--- src/rtl/tx_framer_prbs.sv ---
// Serial TX framer: a FIFO feeds fixed-length symbols (2-bit header, then the payload LSB first).
// Idle symbols fill gaps, and a PRBS7 test-pattern mode is latched at symbol boundaries.
module tx_framer_prbs #(
  parameter int unsigned       DATA_W       = 8,
  parameter int unsigned       FIFO_DEPTH   = 4,
  parameter logic [DATA_W-1:0] IDLE_PATTERN = 8'hBC
) (
  input  logic                          clk_bit,
  input  logic                          rst_n,
  input  logic [DATA_W-1:0]             d_in,
  input  logic                          d_in_valid,
  output logic                          d_in_ready,
  input  logic                          prbs_on,
  output logic                          out,
  output logic                          word_start,
  output logic                          idle,
  output logic [$clog2(FIFO_DEPTH):0]   fifo_level
);

  localparam int unsigned SymLen = DATA_W + 2;
  localparam int unsigned CntW   = $clog2(SymLen);
  localparam int unsigned PtrW   = $clog2(FIFO_DEPTH);
  localparam int unsigned LvlW   = PtrW + 1;

  // Symbol bit i goes on the line i cycles after the symbol starts.
  localparam logic [SymLen-1:0] IdleSym  = {IDLE_PATTERN, 2'b01};
  localparam logic [6:0]        LfsrSeed = 7'h7F;

  // FIFO storage
  logic [DATA_W-1:0] mem_q [FIFO_DEPTH];
  logic [PtrW-1:0]   wr_ptr_q, wr_ptr_d;
  logic [PtrW-1:0]   rd_ptr_q, rd_ptr_d;
  logic [LvlW-1:0]   level_q, level_d;

  // Framer state
  logic [CntW-1:0]   cnt_q, cnt_d;
  logic [SymLen-1:0] sym_q, sym_d;
  logic              mode_q, mode_d;
  logic [6:0]        lfsr_q, lfsr_d;
  logic              out_q, out_d;
  logic              ws_q, ws_d;
  logic              idle_q, idle_d;

  logic              boundary;
  logic              push;
  logic              pop;
  logic              fifo_empty;
  logic [SymLen-1:0] data_sym;
  logic [6:0]        lfsr_step;

  assign fifo_empty = (level_q == '0);
  assign d_in_ready = (level_q < LvlW'(FIFO_DEPTH));
  assign push       = d_in_valid && d_in_ready;
  assign boundary   = (cnt_q == CntW'(SymLen - 1));
  // The PRBS request sampled at this boundary takes priority over queued data.
  assign pop        = boundary && !prbs_on && !fifo_empty;
  assign data_sym   = {mem_q[rd_ptr_q], 2'b10};
  assign lfsr_step  = {lfsr_q[5:0], lfsr_q[6] ^ lfsr_q[5]};

  always_comb begin
    wr_ptr_d = wr_ptr_q;
    rd_ptr_d = rd_ptr_q;
    level_d  = level_q;
    if (push) begin
      wr_ptr_d = wr_ptr_q + 1'b1;
    end
    if (pop) begin
      rd_ptr_d = rd_ptr_q + 1'b1;
    end
    unique case ({push, pop})
      2'b10:   level_d = level_q + 1'b1;
      2'b01:   level_d = level_q - 1'b1;
      default: level_d = level_q;
    endcase
  end

  always_comb begin
    cnt_d  = cnt_q + 1'b1;
    mode_d = mode_q;
    sym_d  = sym_q >> 1;
    out_d  = mode_q ? lfsr_q[6] : sym_q[1];
    ws_d   = 1'b0;
    idle_d = idle_q;

    if (boundary) begin
      cnt_d  = '0;
      mode_d = prbs_on;
      ws_d   = 1'b1;
      if (prbs_on) begin
        sym_d  = IdleSym;
        out_d  = lfsr_q[6];
        idle_d = 1'b1;
      end else if (!fifo_empty) begin
        sym_d  = data_sym;
        out_d  = data_sym[0];
        idle_d = 1'b0;
      end else begin
        sym_d  = IdleSym;
        out_d  = IdleSym[0];
        idle_d = 1'b1;
      end
    end

    // The LFSR only runs while PRBS bits are being sent; all-zero is a lock-up state.
    if (lfsr_q == '0) begin
      lfsr_d = LfsrSeed;
    end else if (mode_d) begin
      lfsr_d = lfsr_step;
    end else begin
      lfsr_d = lfsr_q;
    end
  end

  always_ff @(posedge clk_bit) begin
    if (push) begin
      mem_q[wr_ptr_q] <= d_in;
    end
  end

  always_ff @(posedge clk_bit or negedge rst_n) begin
    if (!rst_n) begin
      wr_ptr_q <= '0;
      rd_ptr_q <= '0;
      level_q  <= '0;
      cnt_q    <= '0;
      sym_q    <= IdleSym;
      mode_q   <= 1'b0;
      lfsr_q   <= LfsrSeed;
      out_q    <= 1'b1;
      ws_q     <= 1'b1;
      idle_q   <= 1'b1;
    end else begin
      wr_ptr_q <= wr_ptr_d;
      rd_ptr_q <= rd_ptr_d;
      level_q  <= level_d;
      cnt_q    <= cnt_d;
      sym_q    <= sym_d;
      mode_q   <= mode_d;
      lfsr_q   <= lfsr_d;
      out_q    <= out_d;
      ws_q     <= ws_d;
      idle_q   <= idle_d;
    end
  end

  assign out        = out_q;
  assign word_start = ws_q;
  assign idle       = idle_q;
  assign fifo_level = level_q;

endmodule

--- config.mk ---
export PLATFORM = ihp-sg13g2
export DESIGN_NAME = tx_framer_prbs
export DESIGN_NICKNAME = d
export VERILOG_FILES = /design/src/rtl/tx_framer_prbs.sv
export SDC_FILE = /design/constraint.sdc
export NUM_CORES = 1
export LEC_CHECK = 0
export BUFFER_PORTS_ARGS = -buffer_cell sg13g2_buf_2
export CORE_AREA = 20 20 122 145
export DETAILED_ROUTE_END_ITERATION = 7
export DIE_AREA = 0 0 142 165
export SLEW_MARGIN = 20
export SYNTH_ARGS = -nofsm -noshare
export SYNTH_HDL_FRONTEND = slang
export SYNTH_SLANG_ARGS = --single-unit
export TNS_END_PERCENT = 10
--- constraint.sdc ---
create_clock -name clk_bit -period 1.6 [get_ports clk_bit]
set_clock_uncertainty 0.15 [all_clocks]
set_input_delay 0.08 -clock clk_bit [delete_from_list [all_inputs] [get_ports clk_bit]]
set_output_delay 0.08 -clock clk_bit [all_outputs]
set_load 0.005 [all_outputs]
==> results of run 1 <==
[final timing paths]
| check | start | endpoint | slack (ns) | depth (start not counted) |
|---|---|---|---|---|
| min in group asynchronous | rst_n | sym_q[1] | 0.19 | 2 |
| worst min register to register | sym_q[6] | sym_q[5] | 0.12 | 2 |
| worst max register to register | cnt_q[1] | lfsr_q[5] | 0.28 | 6 |
| worst min-delay path | sym_q[6] | sym_q[5] | 0.12 | 2 |
| max in group asynchronous | rst_n | rd_ptr_q[1] | 0.81 | 3 |
| worst max-delay path | cnt_q[1] | lfsr_q[5] | 0.28 | 6 |
[power by group through the flow]
stage	clock, mW	sequential (mW)	combinational, mW
final	1.17	3.23	1.17
after floorplan	0	3.12	0.986
after global placement	0	3.25	1.13
after global routing	1.26	3.28	1.29
after detailed placement	0	3.26	1.16
after CTS	1.20	3.24	1.19
[layout make-up]
class                   instances  share of cell area
clock buffers                  17              0.0643
clock inverters                 1            0.000893
inverters                      11              0.0107
multi-input cells             129               0.307
flip-flops and latches         63               0.506
tie cells                      32              0.0381
repair buffers                 43              0.0729
[worst min-delay path, cell delays in order, from the launching register on]
cell	delay [ns]
dfrbpq_1	0.17
nand2_1	0.03
o21ai_1	0.03
[registers in the layout, summed over array words and instances, names as in the netlist]
signal	cells
sym_q	9
cnt_q	4
mem_q	32
lfsr_q	7
out	1
rd_ptr_q	2
mode_q	1
word_start	1
wr_ptr_q	2
fifo_level	3
idle	1
[layer usage]
| metal | vias up | part of all wire |
|---|---|---|
| Metal1 | 941 | - |
| Metal2 | 755 | 0.56 |
| Metal3 | 13 | 0.43 |
| Metal4 | 0 | 0.0084 |
| Metal5 | - | 0 |
[kinds of logic (layout without fill, tap and decap cells)]
kind of cell | Yosys count | after routing | synth area share
flops | 63 | 63 | 0.608
simple gates | 51 | 51 | 0.0993
mux | 47 | 47 | 0.199
compound gates | 23 | 23 | 0.0464
buf+inv | 16 | 72 | 0.0232
xor+xnor | 8 | 8 | 0.0229
other cells | 1 | 32 | 0.00143
[cells in the mapped netlist (4+ instances only)]
library cell and count:
dfrbpq_1 63, and2_1 6, mux4_1 8, nand2_1 10
inv_1 10, buf_1 4, nor2_1 7, mux2_1 39
xnor2_1 6, o21ai_1 12
[repair_timing]
action                                 CTS  global route
hold buffers                            11             0
endpoints found under the hold margin   46             0
setup buffers                            0             0
gates resized for setup                  0             0
[stage by stage]
step / instances / total power, mW / hold slack (ns)
floorplan: 240 / 4.11 / 0.0270
global placement: 267 / 4.38 / 0.103
detailed placement: 267 / 4.42 / 0.106
CTS: 296 / 5.63 / 0.116
global route: 296 / 5.83 / 0.123
finish: 296 / 5.57 / 0.116
==> impl_metrics.csv, run 1 <==
group,metric,value,unit
run_status,status,"finished, violations left",
run_status,violations,"max-fanout violations",
clock_network,clock-sinks,63,
route,wl,7.24,mm
pwr,vdd_ir_drop_max,6.43,mV
placed_design,dpl.hpwl,5.10,mm
sta,finalHoldViolCount,0,
placed_design,dpl-instance-area,5520,sq um
yosys,synth_area_per_cell,24.3,sq um
die,start_util,0.413,
worst_setup_path,arrival,1.39,ns
die,row_count,32,
route,wl_per_cell,24.5,um
yosys,syn_inst,209,
pwr,switching_share,0.198,
placed_design,place.gp.congestion,0.473,
route,vias_per_cell,5.77,
yosys,synth_area_leaders,"dfrbpq_1 (61%), mux2_1 (14%), mux4_1 (6.0%), o21ai_1 (2.1%), xnor2_1 (1.7%)",
route,vias,1709,
sta,min_period_over_period,0.828,
sta,drv_fanout,1,
sta,max_slew_margin,0.863,
worst_setup_path,crit_top_cell,"mux2_1",
cells_and_area,final_common_cell,"dfrbpq_1",
die,core-area,12300,sq um
die,die_area,23400,sq um
global_routing,gr-usage-metal2,0.127,
route,drcViolationCount,0,
cells_and_area,syn_to_final_growth,20.0,%
route,drt-initial-drc-count,60,
yosys,synth_area,5080,sq um
worst_setup_path,slowest_stage,"dfrbpq_1",
global_routing,grt_util_all_layers,0.0475,
cells_and_area,final.fill_count,682,
sta,postLayoutSetupSlackWorst,0.275,ns
cells_and_area,drive_gt1_frac,0.149,
sta,tns,0,ns
global_routing,use_metal4,0,
worst_setup_path,start_kind,"register",
clock_network,worstSkewPairLatency,0.33,ns
worst_setup_path,worstPathMaxFanout,8,
die,die_h,165,um
worst_setup_path,crit_required,1.66,ns
sta,clock.fmax,755,MHz
yosys,dominantRegCellSynth,"dfrbpq_1",
worst_setup_path,path_delay_family,"multiplexers",
pwr,power_density,914,nW/um^2
sta,finalSetupViolCount,0,
global_routing,grt_pass1_vias,1874,
worst_setup_path,critPathBufInv,2,
die,taps,0,
route,metal4_length,61,um
global_routing,grt_max_degree,17,
route,metal2_length,4.07,mm
sta,fin_crit,1.32,ns
die,io-pin-count,19,
pwr,p_sw,1.10,mW
yosys,ys_seq_area_frac,0.608,
global_routing,antenna_found_initial,0,
clock_network,cts_tree,"built",
die,fp.dieW,142,um
yosys,yosysWarningCount,1,
cells_and_area,final_util,0.495,
cells_and_area,design_area,6090,sq um
route,wl_metal3,3.11,mm
route,dr.pass1.iters,4,
yosys,synth_area_leader_cell,"dfrbpq_1",
worst_setup_path,max_stage_delay,0.21,ns
pwr,internal_power,4.47,mW
flow_run,cap_viol_max_count,0,
worst_setup_path,path_class,"register to register",
global_routing,grt_busiest_layer,"Metal2",
pwr,pwr-share-seq,0.580,
global_routing,gr-usage-metal3,0.0697,
placed_design,io_buffers,18,
sta,tightest_slew,0.344,ns
clock_network,cts.clk_slew.worst_paths,0.03,ns
clock_network,cts_buffer_depth,2,
route,ant_nets,0,
yosys,synth.distinct_cells,32,
pwr,pwr-share-comb,0.210,
clock_network,htreeDepth,4,
hold_path,holdCritPathClass,"register to register",
cells_and_area,seq_area,3090,sq um
cells_and_area,antenna-diode-count,0,
sta,drv_slew,0,
global_routing,overflow,0,
yosys,yosysTopAreaCellShare,0.608,
yosys,synth-seq-cells,63,
pwr,p_clk_frac,0.211,
clock_network,cts_made_buffers,17,
clock_network,cts_root_buf,"buf_4",
worst_setup_path,crit_chain,"nand2b_2, nor2_2, inv_4, mux2_1, buf_1, mux2_1",
placed_design,place_ws,0.288,ns
global_routing,grt_pass1_wl,11.9,mm
cells_and_area,multiInputGateArea,1870,sq um
worst_setup_path,endpoint_kind,"register",
pwr,cellLeakagePower,429,nW
sta,rsz0062_at_grt,"no",
cells_and_area,mostFrequentLayoutCells,"dfrbpq_1 (63), mux2_1 (39), tiehi (32), buf_2 (18), buf_8 (16)",
cells_and_area,final_nets,309,
(Power assumes the default switching activity.)
==> inputs of run 2 (changes only) <==
clock period = 1.35 ns   (was 1.6 ns; I/O delays follow)
==> run 2 against run 1 <==
Effect of this change: the flow still finishes with violations (max-fanout violations); largest cell class unchanged; via count decreased by 0.35%; cell count up 3.0%; largest power group unchanged; highest routed layer unchanged; routed wire length grew 0.11%; sequential power is 18% higher; flip-flop and latch count unchanged.
==> impl_metrics.csv, run 2 (synthesized netlist as in run 1, its figures left out) <==
group,metric,value,unit
sta,max_slew_margin,0.873,
cells_and_area,seq_area,3090,sq um
global_routing,gr-usage-metal3,0.0699,
run_status,status,"finished, violations left",
clock_network,htreeDepth,4,
sta,drv_fanout,1,
cells_and_area,largest_reg_flops,32,
flow_run,cap_viol_max_count,0,
sta,whs,0.122,ns
global_routing,use_metal4,0,
pwr,vdd_ir_drop_max,8.44,mV
clock_network,cts_buffer_depth,2,
worst_setup_path,max_stage_delay,0.21,ns
clock_network,post_cts_resize_count,0,
die,core-area,12300,sq um
placed_design,place.gp.congestion,0.472,
clock_network,clock-sinks,63,
sta,clock.fmax,793,MHz
cells_and_area,top_register,"mem_q",
worst_setup_path,slowest_stage,"dfrbpq_1",
worst_setup_path,path_class,"register to register",
hold_path,holdCritPathClass,"register to register",
clock_network,cts_tree,"built",
worst_setup_path,rr_endpoint,"lfsr_q[3]",
worst_setup_path,crit_chain,"nand2b_2, nor2_2, inv_4, mux2_1, buf_2, mux2_1",
cells_and_area,final_nets,318,
worst_setup_path,crit_top_cell,"mux2_1",
worst_setup_path,crit_start,"cnt_q[2]",
route,ant_nets,0,
die,row_count,32,
die,die_area,23400,sq um
cells_and_area,final_common_cell,"dfrbpq_1",
sta,tns,0,ns
route,wl,7.25,mm
die,taps,0,
clock_network,cts_root_buf,"buf_4",
run_status,violations,"max-fanout violations",
sta,rsz0062_at_grt,"no",
route,vias,1703,
worst_setup_path,arrival,1.32,ns
cells_and_area,final.fill_count,679,
cells_and_area,biggestRegsByFlops,"mem_q (32), sym_q (9), lfsr_q (7)",
worst_setup_path,critPathCapture,"lfsr_q[3]",
cells_and_area,drive_gt1_frac,0.174,
sta,finalHoldViolCount,0,
sta,finalSetupViolCount,0,
worst_setup_path,r2r-start,"cnt_q[2]",
route,vias_per_cell,5.58,
die,die_h,165,um
global_routing,grt_util_all_layers,0.0470,
die,io-pin-count,19,
die,start_util,0.413,
pwr,power_density,1070,nW/um^2
global_routing,grt_max_degree,17,
die,fp.dieW,142,um
route,dr.pass1.iters,4,
clock_network,cts_made_buffers,17,
worst_setup_path,worst_r2r_path_depth,6,
global_routing,grt_busiest_layer,"Metal2",
clock_network,worstSkewPairLatency,0.33,ns
worst_setup_path,endpoint_kind,"register",
cells_and_area,multiInputGateArea,1870,sq um
cells_and_area,layout.cells.non_filler,305,
global_routing,grt_pass1_wl,11.8,mm
sta,min_period_over_period,0.934,
global_routing,antenna_found_initial,0,
sta,tightest_slew,0.319,ns
worst_setup_path,crit_required,1.41,ns
global_routing,overflow,0,
worst_setup_path,path_delay_family,"multiplexers",
pwr,cellLeakagePower,425,nW
cells_and_area,antenna-diode-count,0,
worst_setup_path,cp.depth,6,
placed_design,dp_cells,274,
clock_network,cts.clk_slew.worst_paths,0.03,ns
worst_setup_path,start_kind,"register",
sta,fin_crit,1.26,ns
worst_setup_path,worstPathMaxFanout,8,
cells_and_area,mostFrequentLayoutCells,"dfrbpq_1 (63), mux2_1 (39), tiehi (32), buf_2 (25), buf_8 (16)",
sta,drv_slew,0,
route,drt-initial-drc-count,51,
worst_setup_path,rrSetupSlack,0.09,ns
global_routing,grt_pass1_vias,1906,
worst_setup_path,critPathBufInv,2,
route,wl_per_cell,23.8,um
cells_and_area,syn_to_final_growth,22.0,%
placed_design,io_buffers,18,
placed_design,dpl.hpwl,5.26,mm
route,drcViolationCount,0,
global_routing,gr-usage-metal2,0.125,
## run 2: cell types whose count changed in the layout (fill, tap and decap cells not counted), sizes merged
cell         delta
buf             +8
dlygate4sd3     +1
## run 2: metrics by stage
stage	instance area, sq um	util	power, mW	worst slack, ns
5_1_grt	6200	0.503	6.94	0.000261
2_1_floorplan	5310	-	4.87	0.113
3_5_place_dp	5590	0.454	5.27	0.0795
3_3_place_gp	5590	0.454	5.24	0.0827
6_report	6200	0.503	6.63	0.0895
4_1_cts	6180	0.502	6.69	0.0398
## run 2: worst min path at each step
stage / cells past startpoint / endpoint / start
3_5_place_dp: 1 / sym_q[7] / sym_q[8]
5_1_grt: 1 / sym_q[7] / sym_q[8]
3_3_place_gp: 1 / sym_q[8] / sym_q[9]
6_report: 1 / sym_q[7] / sym_q[8]
4_1_cts: 1 / sym_q[8] / sym_q[9]
2_1_floorplan: 0 / cnt_q[0] / rst_n
## run 2: final cells by class
type                       count  share of cell area
clock buffer                  17              0.0633
clock inverter                 1            0.000878
inverter                      11              0.0105
multi-input combinational    129               0.302
sequential                    63               0.498
tie                           32              0.0375
timing repair buffer          52              0.0881
## run 2: report_power, final
group	switching [mW]	internal [mW]
registers	0.322	3.49
clock network	0.488	0.893
logic	0.486	0.948
## run 2: what timing repair did
item,in CTS,in global routing
hold endpoints to repair,54,0
setup endpoints to repair,0,5
setup buffers,0,1
hold buffers,12,0
## run 2: per-layer routing
metal / wire, um / vias to the layer above
Metal2: 4180 / 730
Metal4: 29 / 0
Metal3: 3040 / 6
Metal1: - / 967
Metal5: 0 / -
## run 2: worst reg2reg max path: cells and delay by family, from the launching register on
kind | cells | stage delay (ns)
muxes | 2 | 0.32
DFF | 1 | 0.21
buffers and inverters | 2 | 0.19
and+or+nand+nor | 2 | 0.27
